--- config.mk ---
export PLATFORM = asap7
export DESIGN_NAME = ioctl_rom_loader
export DESIGN_NICKNAME = d
export VERILOG_FILES = /design/src/rtl/ioctl_loader_pkg.sv /design/src/rtl/ioctl_rom_loader_sync_fifo.sv /design/src/rtl/ioctl_rom_loader.sv
export SDC_FILE = /design/constraint.sdc
export NUM_CORES = 1
export LEC_CHECK = 0
export BUFFER_PORTS_ARGS = -buffer_cell BUFx2_ASAP7_75t_R
export CORE_UTILIZATION = 30
export CORNER = BC
export CTS_CLUSTER_SIZE = 12
export DETAILED_ROUTE_END_ITERATION = 8
export PLACE_DENSITY = 0.45
export REMOVE_ABC_BUFFERS = 1
export SKIP_CTS_REPAIR_TIMING = 1
export SLEW_MARGIN = 20
export SYNTH_ARGS = -nofsm -noshare
export SYNTH_HDL_FRONTEND = slang
export SYNTH_SLANG_ARGS = --single-unit
--- constraint.sdc ---
# times in ps, capacitances in fF
create_clock -name clk_sys -period 307 [get_ports clk_sys]
set_input_delay 15.35 -clock clk_sys [delete_from_list [all_inputs] [get_ports clk_sys]]
set_output_delay 15.35 -clock clk_sys [all_outputs]
set_load 1 [all_outputs]
--- src/rtl/ioctl_loader_pkg.sv ---
// Shared definitions for the ioctl ROM loader: width helpers and drain states.
package ioctl_loader_pkg;

   // Ceiling log2 for elaboration-time sizing (returns 0 for values <= 1).
   function automatic int clog2(input int value);
      int r;
      r = 0;
      for (int i = 0; i < 31; i++) begin
         if ((32'sd1 <<< i) < value) begin
            r = i + 1;
         end
      end
      return r;
   endfunction

   // Number of byte-address bits that select a lane inside one SDRAM word.
   function automatic int lb_of(input int word_bytes);
      return clog2(word_bytes);
   endfunction

   // Drain handshake states.
   typedef enum logic [0:0] {
      IDLE = 1'b0,
      WAIT = 1'b1
   } drain_state_e;

endpackage

--- src/rtl/ioctl_rom_loader_sync_fifo.sv ---
// Small synchronous FIFO: registered storage and pointers, fall-through head,
// extra pointer MSB to tell full from empty.
module sync_fifo
   import ioctl_loader_pkg::*;
#(
   parameter  int WIDTH = 8,
   parameter  int DEPTH = 4,
   localparam int AW    = clog2(DEPTH),
   localparam int PW    = AW + 1
) (
   input  logic             clk_i,
   input  logic             reset_i,
   input  logic             push_i,
   input  logic             pop_i,
   input  logic [WIDTH-1:0] din_i,
   output logic [WIDTH-1:0] dout_o,
   output logic             empty_o,
   output logic             full_o,
   output logic [PW-1:0]    count_o
);

   logic [WIDTH-1:0] mem_q [DEPTH];
   logic [PW-1:0]    wr_ptr_q, wr_ptr_d;
   logic [PW-1:0]    rd_ptr_q, rd_ptr_d;
   logic             do_push_s;
   logic             do_pop_s;

   assign empty_o = (wr_ptr_q == rd_ptr_q);
   assign full_o  = (wr_ptr_q[AW] != rd_ptr_q[AW]) &&
                    (wr_ptr_q[AW-1:0] == rd_ptr_q[AW-1:0]);
   assign count_o = wr_ptr_q - rd_ptr_q;
   assign dout_o  = mem_q[rd_ptr_q[AW-1:0]];

   // A push into a full FIFO is only taken when the head leaves in the same cycle.
   always_comb begin
      do_push_s = push_i && (!full_o || pop_i);
      do_pop_s  = pop_i && !empty_o;
      wr_ptr_d  = wr_ptr_q;
      rd_ptr_d  = rd_ptr_q;
      if (do_push_s) begin
         wr_ptr_d = wr_ptr_q + PW'(1);
      end else begin
         wr_ptr_d = wr_ptr_q;
      end
      if (do_pop_s) begin
         rd_ptr_d = rd_ptr_q + PW'(1);
      end else begin
         rd_ptr_d = rd_ptr_q;
      end
   end

   // Pointer registers.
   always_ff @(posedge clk_i) begin
      if (reset_i) begin
         wr_ptr_q <= '0;
         rd_ptr_q <= '0;
      end else begin
         wr_ptr_q <= wr_ptr_d;
         rd_ptr_q <= rd_ptr_d;
      end
   end

   // Storage array; contents need no reset because the pointers gate visibility.
   always_ff @(posedge clk_i) begin
      if (do_push_s) begin
         mem_q[wr_ptr_q[AW-1:0]] <= din_i;
      end
   end

endmodule

--- src/rtl/ioctl_rom_loader.sv ---
// ioctl byte stream -> SDRAM word writer: packs bytes into lane-masked words,
// buffers them, and drains them through a toggle req/ack handshake.
module ioctl_rom_loader
   import ioctl_loader_pkg::*;
#(
   parameter  int ADDR_W     = 25,
   parameter  int WORD_BYTES = 2,
   parameter  int FIFO_DEPTH = 4,
   parameter  int ROM_INDEX  = 0,
   localparam int LB         = lb_of(WORD_BYTES),
   localparam int WA_W       = ADDR_W - LB,
   localparam int DW         = 8 * WORD_BYTES
) (
   input  logic                  clk_sys,
   input  logic                  reset,
   input  logic                  ioctl_download,
   input  logic [7:0]            ioctl_index,
   input  logic                  ioctl_wr,
   input  logic [ADDR_W-1:0]     ioctl_addr,
   input  logic [7:0]            ioctl_dout,
   output logic                  ioctl_wait,
   output logic [WA_W-1:0]       sdr_addr,
   output logic [DW-1:0]         sdr_din,
   output logic [WORD_BYTES-1:0] sdr_wr_sel,
   output logic                  sdr_req,
   input  logic                  sdr_ack,
   output logic                  busy,
   output logic                  done,
   output logic                  overflow
);

   localparam int LBW = (LB == 0) ? 1 : LB;
   localparam int PW  = clog2(FIFO_DEPTH) + 1;

   typedef struct packed {
      logic [WA_W-1:0]       addr;
      logic [DW-1:0]         data;
      logic [WORD_BYTES-1:0] sel;
   } fifo_entry_t;

   localparam int EW = $bits(fifo_entry_t);

   // Assembly register and download tracking.
   logic                  dl_q;
   logic                  asm_valid_q, asm_valid_d;
   logic [WA_W-1:0]       asm_addr_q, asm_addr_d;
   logic [DW-1:0]         asm_data_q, asm_data_d;
   logic [WORD_BYTES-1:0] asm_mask_q, asm_mask_d;
   logic                  flush_pending_q, flush_pending_d;
   logic                  dl_end_q, dl_end_d;
   logic                  overflow_q, overflow_d;
   logic                  done_q, done_d;

   // Drain side.
   drain_state_e          state_q, state_d;
   logic                  sdr_req_q, sdr_req_d;
   logic [WA_W-1:0]       sdr_addr_q, sdr_addr_d;
   logic [DW-1:0]         sdr_din_q, sdr_din_d;
   logic [WORD_BYTES-1:0] sdr_sel_q, sdr_sel_d;

   // Combinational helpers.
   logic                  acc_s, same_s, rise_s, fall_s, busy_s;
   logic [LBW-1:0]        lane_s;
   logic [WA_W-1:0]       waddr_s;
   logic [DW-1:0]         merged_data_s;
   logic [WORD_BYTES-1:0] merged_mask_s;
   logic                  push_s, pop_s, fifo_room_s;
   fifo_entry_t           push_entry_s, head_s;
   logic [EW-1:0]         head_bits_s;
   logic                  fifo_empty_s, fifo_full_s;
   logic [PW-1:0]         fifo_count_s;

   assign acc_s   = ioctl_wr && ioctl_download && (ioctl_index == 8'(ROM_INDEX));
   assign lane_s  = (WORD_BYTES == 1) ? '0 : ioctl_addr[LBW-1:0];
   assign waddr_s = ioctl_addr[ADDR_W-1:LB];
   assign same_s  = asm_valid_q && (waddr_s == asm_addr_q);
   assign rise_s  = ioctl_download && !dl_q;
   assign fall_s  = !ioctl_download && dl_q;
   assign busy_s  = asm_valid_q || !fifo_empty_s || (state_q == WAIT);
   assign head_s  = fifo_entry_t'(head_bits_s);
   assign fifo_room_s = !fifo_full_s || pop_s;

   // One push of headroom is kept so the word a single byte may complete always fits.
   assign ioctl_wait = (fifo_count_s >= PW'(FIFO_DEPTH - 1)) || flush_pending_q;

   assign sdr_addr   = sdr_addr_q;
   assign sdr_din    = sdr_din_q;
   assign sdr_wr_sel = sdr_sel_q;
   assign sdr_req    = sdr_req_q;
   assign busy       = busy_s;
   assign done       = done_q;
   assign overflow   = overflow_q;

   // Byte assembly: merge the byte into its lane, push on address change, full mask or flush.
   always_comb begin
      asm_valid_d     = asm_valid_q;
      asm_addr_d      = asm_addr_q;
      asm_data_d      = asm_data_q;
      asm_mask_d      = asm_mask_q;
      flush_pending_d = flush_pending_q;
      push_s          = 1'b0;
      push_entry_s    = '0;
      merged_data_s   = same_s ? asm_data_q : '0;
      merged_mask_s   = same_s ? asm_mask_q : '0;
      merged_data_s[8*int'(lane_s) +: 8] = ioctl_dout;
      merged_mask_s[lane_s]              = 1'b1;

      if (flush_pending_q) begin
         // Wait for a free slot so the trailing partial word is never dropped.
         if (fifo_room_s) begin
            push_s          = 1'b1;
            push_entry_s    = '{addr: asm_addr_q, data: asm_data_q, sel: asm_mask_q};
            asm_valid_d     = 1'b0;
            asm_data_d      = '0;
            asm_mask_d      = '0;
            flush_pending_d = 1'b0;
         end else begin
            flush_pending_d = 1'b1;
         end
      end else if (acc_s) begin
         if (asm_valid_q && !same_s) begin
            // Byte belongs to another word: retire the held one, start afresh.
            push_s       = 1'b1;
            push_entry_s = '{addr: asm_addr_q, data: asm_data_q, sel: asm_mask_q};
            asm_valid_d  = 1'b1;
            asm_addr_d   = waddr_s;
            asm_data_d   = merged_data_s;
            asm_mask_d   = merged_mask_s;
         end else if (&merged_mask_s) begin
            push_s       = 1'b1;
            push_entry_s = '{addr: waddr_s, data: merged_data_s, sel: merged_mask_s};
            asm_valid_d  = 1'b0;
            asm_data_d   = '0;
            asm_mask_d   = '0;
         end else begin
            asm_valid_d  = 1'b1;
            asm_addr_d   = waddr_s;
            asm_data_d   = merged_data_s;
            asm_mask_d   = merged_mask_s;
         end
      end else if (fall_s && asm_valid_q) begin
         flush_pending_d = 1'b1;
      end else begin
         flush_pending_d = flush_pending_q;
      end
   end

   // Download bookkeeping: sticky overflow and the single completion pulse.
   always_comb begin
      overflow_d = rise_s ? 1'b0 : overflow_q;
      dl_end_d   = dl_end_q;
      done_d     = 1'b0;
      if (push_s && !fifo_room_s) begin
         overflow_d = 1'b1;
      end else begin
         overflow_d = overflow_d;
      end
      if (rise_s) begin
         dl_end_d = 1'b0;
      end else if (fall_s) begin
         dl_end_d = 1'b1;
      end else if (dl_end_q && !ioctl_download && !busy_s && !flush_pending_q) begin
         done_d   = 1'b1;
         dl_end_d = 1'b0;
      end else begin
         dl_end_d = dl_end_q;
      end
   end

   // Drain FSM: present the FIFO head, toggle req, pop once ack catches up.
   always_comb begin
      state_d    = state_q;
      sdr_req_d  = sdr_req_q;
      sdr_addr_d = sdr_addr_q;
      sdr_din_d  = sdr_din_q;
      sdr_sel_d  = sdr_sel_q;
      pop_s      = 1'b0;
      case (state_q)
         IDLE: begin
            if (!fifo_empty_s) begin
               sdr_addr_d = head_s.addr;
               sdr_din_d  = head_s.data;
               sdr_sel_d  = head_s.sel;
               sdr_req_d  = ~sdr_req_q;
               state_d    = WAIT;
            end else begin
               state_d    = IDLE;
            end
         end
         WAIT: begin
            if (sdr_ack == sdr_req_q) begin
               pop_s   = 1'b1;
               state_d = IDLE;
            end else begin
               state_d = WAIT;
            end
         end
         default: begin
            state_d = IDLE;
         end
      endcase
   end

   // State registers; reset abandons any pending handshake by matching req to ack.
   always_ff @(posedge clk_sys) begin
      if (reset) begin
         dl_q            <= 1'b0;
         asm_valid_q     <= 1'b0;
         asm_addr_q      <= '0;
         asm_data_q      <= '0;
         asm_mask_q      <= '0;
         flush_pending_q <= 1'b0;
         dl_end_q        <= 1'b0;
         overflow_q      <= 1'b0;
         done_q          <= 1'b0;
         state_q         <= IDLE;
         sdr_req_q       <= sdr_ack;
         sdr_addr_q      <= '0;
         sdr_din_q       <= '0;
         sdr_sel_q       <= '0;
      end else begin
         dl_q            <= ioctl_download;
         asm_valid_q     <= asm_valid_d;
         asm_addr_q      <= asm_addr_d;
         asm_data_q      <= asm_data_d;
         asm_mask_q      <= asm_mask_d;
         flush_pending_q <= flush_pending_d;
         dl_end_q        <= dl_end_d;
         overflow_q      <= overflow_d;
         done_q          <= done_d;
         state_q         <= state_d;
         sdr_req_q       <= sdr_req_d;
         sdr_addr_q      <= sdr_addr_d;
         sdr_din_q       <= sdr_din_d;
         sdr_sel_q       <= sdr_sel_d;
      end
   end

   sync_fifo #(
      .WIDTH (EW),
      .DEPTH (FIFO_DEPTH)
   ) u_fifo (
      .clk_i   (clk_sys),
      .reset_i (reset),
      .push_i  (push_s),
      .pop_i   (pop_s),
      .din_i   (push_entry_s),
      .dout_o  (head_bits_s),
      .empty_o (fifo_empty_s),
      .full_o  (fifo_full_s),
      .count_o (fifo_count_s)
   );

endmodule

---- Yosys cells after proc, flatten, opt, wreduce, memory -nomap -nowiden ----
Memory sizes are Yosys's and may differ from the RTL's. A register that Yosys moved wholly into a read port is not among the register bits.
Index checks and enable logic that the tools add are counted.
Widths: inputs -> output; s select.
word-level totals
  flip-flop bits (word level) ............. 56
  latch bits .............................. 0
  memory bits (writable) .................. 168
  ROM bits ................................ 0
  bits of input ports ..................... 46
  output and inout port bits .............. 47
  memories kept ........................... 1
memories
  memory        depth  bits a word  read ports  clocked after memory_dff  wr ports  line                              RTL
  u_fifo.mem_q  4      42           1           1                         1         ioctl_rom_loader_sync_fifo.sv:22  logic [WIDTH-1:0] mem_q [DEPTH];
cells by class
  add/subtract/negate cells ............... 4
  multiply operators ...................... 0
  div/mod/pow operators ................... 0
  $lt $le $gt $ge ......................... 3
  equal/unequal tests ..................... 9
  shift-type cells ........................ 2
  multiplexer cells ....................... 51
  bitwise gates (word level) .............. 5
  reduce and logical (&&, ||, !) cells .... 38
operators by type and width
  operator                 count
  $mux 42                  5
  $mux 16                  6
  $mux 24                  2
  $neg 4->33               1
  $shift 8x33->16 const A  1
  $shiftx 8x33->16         1
  $mux 1                   29
  $eq 24x24->1             1
  $bwmux 16                1
  $logic_and 1x1->1        15
  $mux 2                   6
  $logic_not 1->1          8
  $logic_not 8->1          1
  $reduce_and 2->1         4
  $add 3x1->3 const B      2
  $ne 2x2->1 const B       3
  $reduce_bool 2->1        3
  $logic_or 1x1->1         4
  $not 1->1                4
  $eq 3x3->1               1
  $ge 3x2->1 const B       1
  $reduce_and 3->1         1
  $reduce_or 3->1          1
  $sub 3x3->3              1
  10 further kinds         10

---- Longest topological paths before layout ----
  depth in word-level cells ............... 13
  gate-level depth with buffers ........... 11
  depth with buffers taken out ............ 7

---- By module ----
Synthesis repeated with hierarchy kept, for this count alone.
second synthesis, totals
  cell total of the unflattened synthesis .. 1545
  area, all modules ....................... 194.993 µm²
modules (own cells, without submodules)
  module            instances  cells an instance  area an instance (µm²)  sequential area each (µm²)
  sync_fifo         1          938                119.789                 51.322
  ioctl_rom_loader  1          607                75.204                  26.827

---- Least setup slack after synthesis ----
No wires, ideal clock.
  path type ............................... register to register
  start ................................... reg asm_addr_q[17]
  end ..................................... mem u_fifo.mem_q[1][10] in the netlist's numbering
  arrival ................................. 253.9 ps
  slack ................................... 38.0 ps
  cell stages (with the launch flop) ...... 10
  buffers on the path ..................... 2
  clock period less this slack ............ 269.0 ps
  path through ............................ DFFHQNx1 > XNOR2x2 > OR4x1 > NOR2x1 > AND5x2 > OA31x2 > BUFx6f > BUFx6f > AO21x1 > OA21x2
on the way
  longest elaborated chain between the ends .. 12
  elaborated cells on any way between the ends .. 20
RTL lines
  element                       line                              RTL
  start, declared               ioctl_rom_loader.sv:46            logic [WA_W-1:0] asm_addr_q, asm_addr_d;
  start signal, assigned        ioctl_rom_loader.sv:224           asm_addr_q <= asm_addr_d;
  $eq 24x24->1 (*)              ioctl_rom_loader.sv:76            assign same_s = asm_valid_q && (waddr_s == asm_addr_q);
  $logic_and 1x1->1 (*)         ioctl_rom_loader.sv:76
  $mux 2                        ioctl_rom_loader.sv:104           merged_mask_s = same_s ? asm_mask_q : '0;
  $or 2x2->2 (no line)          n/a
  $reduce_and 2->1              ioctl_rom_loader.sv:129           end else if (&merged_mask_s) begin
  $mux 1                        ioctl_rom_loader.sv:129
  $mux 1                        ioctl_rom_loader.sv:121           if (asm_valid_q && !same_s) begin
  $mux 1                        ioctl_rom_loader.sv:120           end else if (acc_s) begin
  $mux 1                        ioctl_rom_loader.sv:108           if (flush_pending_q) begin
  $logic_and 1x1->1             ioctl_rom_loader_sync_fifo.sv:36  do_push_s = push_i && (!full_o || pop_i);
  $mux 1                        ioctl_rom_loader_sync_fifo.sv:65  if (do_push_s) begin
  $mux 1 (not written as such)  ioctl_rom_loader_sync_fifo.sv:66  mem_q[wr_ptr_q[AW-1:0]] <= din_i;
  end, declared                 ioctl_rom_loader_sync_fifo.sv:22
Every way passes the cells marked *; elsewhere a longest branch is shown, timed or not.

---- Worst setup path in the final report ----
  start ................................... reg asm_addr_q[9]
  end ..................................... mem u_fifo.mem_q[0][17] in the netlist's numbering
The elaborated chain is that of the path after synthesis.

==> summary.txt <==
Worst setup path
  • Startpoint types: register
  • Crit-path slowest cell: DFFHQNx1
  • Worst setup EP type: register
  • Crit path kind: register to register
  • Most frequent CP cell: OR4x1
  • Worst Path Max Fanout: 22
  • Crit path cell chain: XNOR2x2 -> OR4x1 -> OR3x1 -> OR4x1 -> AO31x2 -> BUFx3 -> NAND2x1 -> OA21x2
  • CP peak stage delay: between 40 and 50 ps
  • Crit path DAT: 353 ps
  • Delay-heaviest family, CP: simple AND/OR/NAND/NOR gates
  • WP data required: 366 ps
  • Flop2flop setup slack: 14 ps
  • Critical path buffers and inverters: 1

Floorplan
  • Row cnt: 93
  • Starting Density: 0.3016
  • Full die area: about 740 um2
  • Die Y: 27.20 um
  • Core area: 631.9 um2
  • Io pins: 93
  • Width of the die: 27.20 um

Route
  • Via Count: around 13,000
  • Drt pass-1 iters: 4
  • DR vias/cell: 6.880
  • DRC: 0
  • DR WL/cell: 2.325 um
  • Drt initial violations: 177
  • Routed Antenna Nets: 0
  • Final WL: 4.525 mm

Yosys
  • Adder-Cell Fraction of Synth Area: 0.001071
  • Largest family of logic cells by synthesized area: compound AO/OA/AOI/OAI gates
  • Synth area leader: DFFHQNx1
  • Xor/xnor share of the synthesized area: 0.02609
  • Syn Area/Cell: 0.1240 um2
  • Main synth FF type: DFFHQNx1
  • Synth Cell Area: 190.5 um2
  • Seq/Total Area, Yosys: 0.4071
  • Distinct cells, synth: 33
  • Syn. warnings: 1
  • Commonest cells in the netlist: DFFHQNx1, INVx1, NAND2x1, OA21x2, AO21x1
  • Top cell type's share of synthesized area: 0.4071
  • Most frequent cell after synthesis: DFFHQNx1
  • Compound-Gate Fraction of Synth Area: 0.2475
  • Synth top area cells: DFFHQNx1, OA21x2, NAND2x1
  • Simple-gate portion of the synthesized area: 0.2162
  • Async SR Flop Fraction: 0
  • Synthesis-stage register bit count: roughly 270
  • Syn Inst Count: 1,537

Timing
  • Final Hold Fails: 0
  • # setup viols final: 0
  • Worst-Margin Slew: roughly 140 ps
  • Final Worst Setup Slack: between 10 and 15 ps
  • Clk_skew: around 8.1 ps
  • Tmin final: 293.4 ps
  • Max-slew violation count: 0
  • Setup_tns: 0 ps
  • Hold_ws: 2.248 ps
  • Relative slew slack: 0.5514
  • Final Cycle Share: 0.9557
  • RSZ-0062 raised after global routing: no
  • F_max: 3408 MHz

Clock network
  • CTS tree: done
  • H-tree depth: 1
  • Clock insertion delay at the later pin of the skew report: 74 ps
  • CTS Buf Count: 26
  • CTS max path bufs: 3
  • Clock Pin Slew Worst Setup and Hold Paths: 10 ps
  • CTS Root Cell: BUFx8
  • Clk sink count: 266

Status
  • Status: completed

Placement
  • # port buffers: 92
  • Placed cell areas: 199.5 um2
  • DP Cell Count: 1,796
  • Place WS: between 15 and 20 ps
  • RD Place Congestion: about 0.54
  • Dpl hpwl: 2.704 mm

Finish
  • Ant diodes: 0
  • Syn-to-layout area delta: 13.94%
  • Final core utilization: 0.3436
  • # nets final: approximately 1,800
  • Design area: 217.1 um2
  • Share of cells above drive strength 1: 0.3923
  • Sequential cell area: between 70 and 80 um2
  • Footprint of the multi-input gates: 93.53 um2
  • Layout fillers: 3,031
  • Final non-filler cell total: 1,946

Power and ir drop
  • Total Power: 2.852 mW
  • P_leak: 154.5 nW
  • VDD IR max: 5850 uV
  • Pwr/cell area: 13,140 nW/um2

GRT
  • First-pass GRT wire length: around 6.6 mm
  • Overall Global Routing Usage: 0.07050
  • Vias in the first global route: ~12,000
  • Gr ovfl total: 0
  • Largest net degree at the start of global routing: approximately 170

Flow run
  • Max-cap check violation count: 0

Worst hold path
  • Worst min path class: input port to register
-- logic make-up after synthesis --
family	Yosys count
AO/OA/AOI/OAI	441
XOR/XNOR	31
adder cells (fa/ha/maj)	1
buffers and inverters	338
flip-flops	266
AND/OR/NAND/NOR	460
-- layout make-up --
class,instances,area share
Clock buffer,37,0.04123
Sequential cell,266,0.3574
Multi-Input combinational cell,933,0.4308
Clock inverter,1,0.0006715
Tap cell,233,0.03129
Timing Repair Buffer,248,0.09254
Inverter,228,0.04607
-- worst min-delay path, cell delays in order --
cell and delay [ps]:
BUFx2 10, BUFx2 21, AND3x1 16, OA21x2 15
-- flip-flops by register name, summed over array words and instances (netlist names) --
name             flops
u_fifo.mem_q       168
state_q              1
dl_q                 1
asm_addr_q          24
dl_end_q             1
done                 1
overflow             1
asm_data_q          16
sdr_wr_sel           2
sdr_din             16
u_fifo.rd_ptr_q      3
asm_mask_q           2
sdr_req              1
flush_pending_q      1
asm_valid_q          1
u_fifo.wr_ptr_q      3
sdr_addr            24
-- path summary, 6_finish.rpt --
kind,from,endpoint,cells after the start
setup / recovery,asm_addr_q[9],u_fifo.mem_q[0][17],8
hold / removal,ioctl_addr[0],asm_data_q[13],4
setup reg to reg,asm_addr_q[9],u_fifo.mem_q[0][17],8
hold reg to reg,u_fifo.mem_q[3][0],u_fifo.mem_q[3][0],1
-- per-layer routing --
| layer | track usage | part of all wire | routed length [um] |
|---|---|---|---|
| M2 | 0.1795 | 0.46 | 2096 |
| M3 | 0.1376 | 0.46 | 2091 |
| M4 | 0.01319 | 0.054 | 245 |
| M5 | 0.01278 | 0.020 | 92 |
| M6 | 0 | 0 | 0 |
| M7 | 0 | 0 | 0 |
-- placed cells by master (no fill, tap or decap), drive strengths merged --
master and instances:
FA 1, XOR2 1, BUF 285, AO32 8, AND3 65, OR3 49, AOI21 3, AO31 3
NOR3 1, OA31 4, OAI22 9, OAI21 2, AND2 32, NAND2 218, XNOR2 30, OR4 15
AO221 1, AO22 24, AO21 89, OR2 12, NOR2 57, OR5 4, AND5 3, DFFHQN 266
AND4 4, INV 229, OA211 86, OA21 212
-- power by group --
part	switching, mW	leakage [nW]	total (mW)	internal, mW
Sequential	0.0183	43.2	1.36	1.34
Combinational	0.0595	102	0.150	0.0901
Clock	0.536	8.85	1.34	0.804
Note: power is estimated with default switching activity, not from simulation.
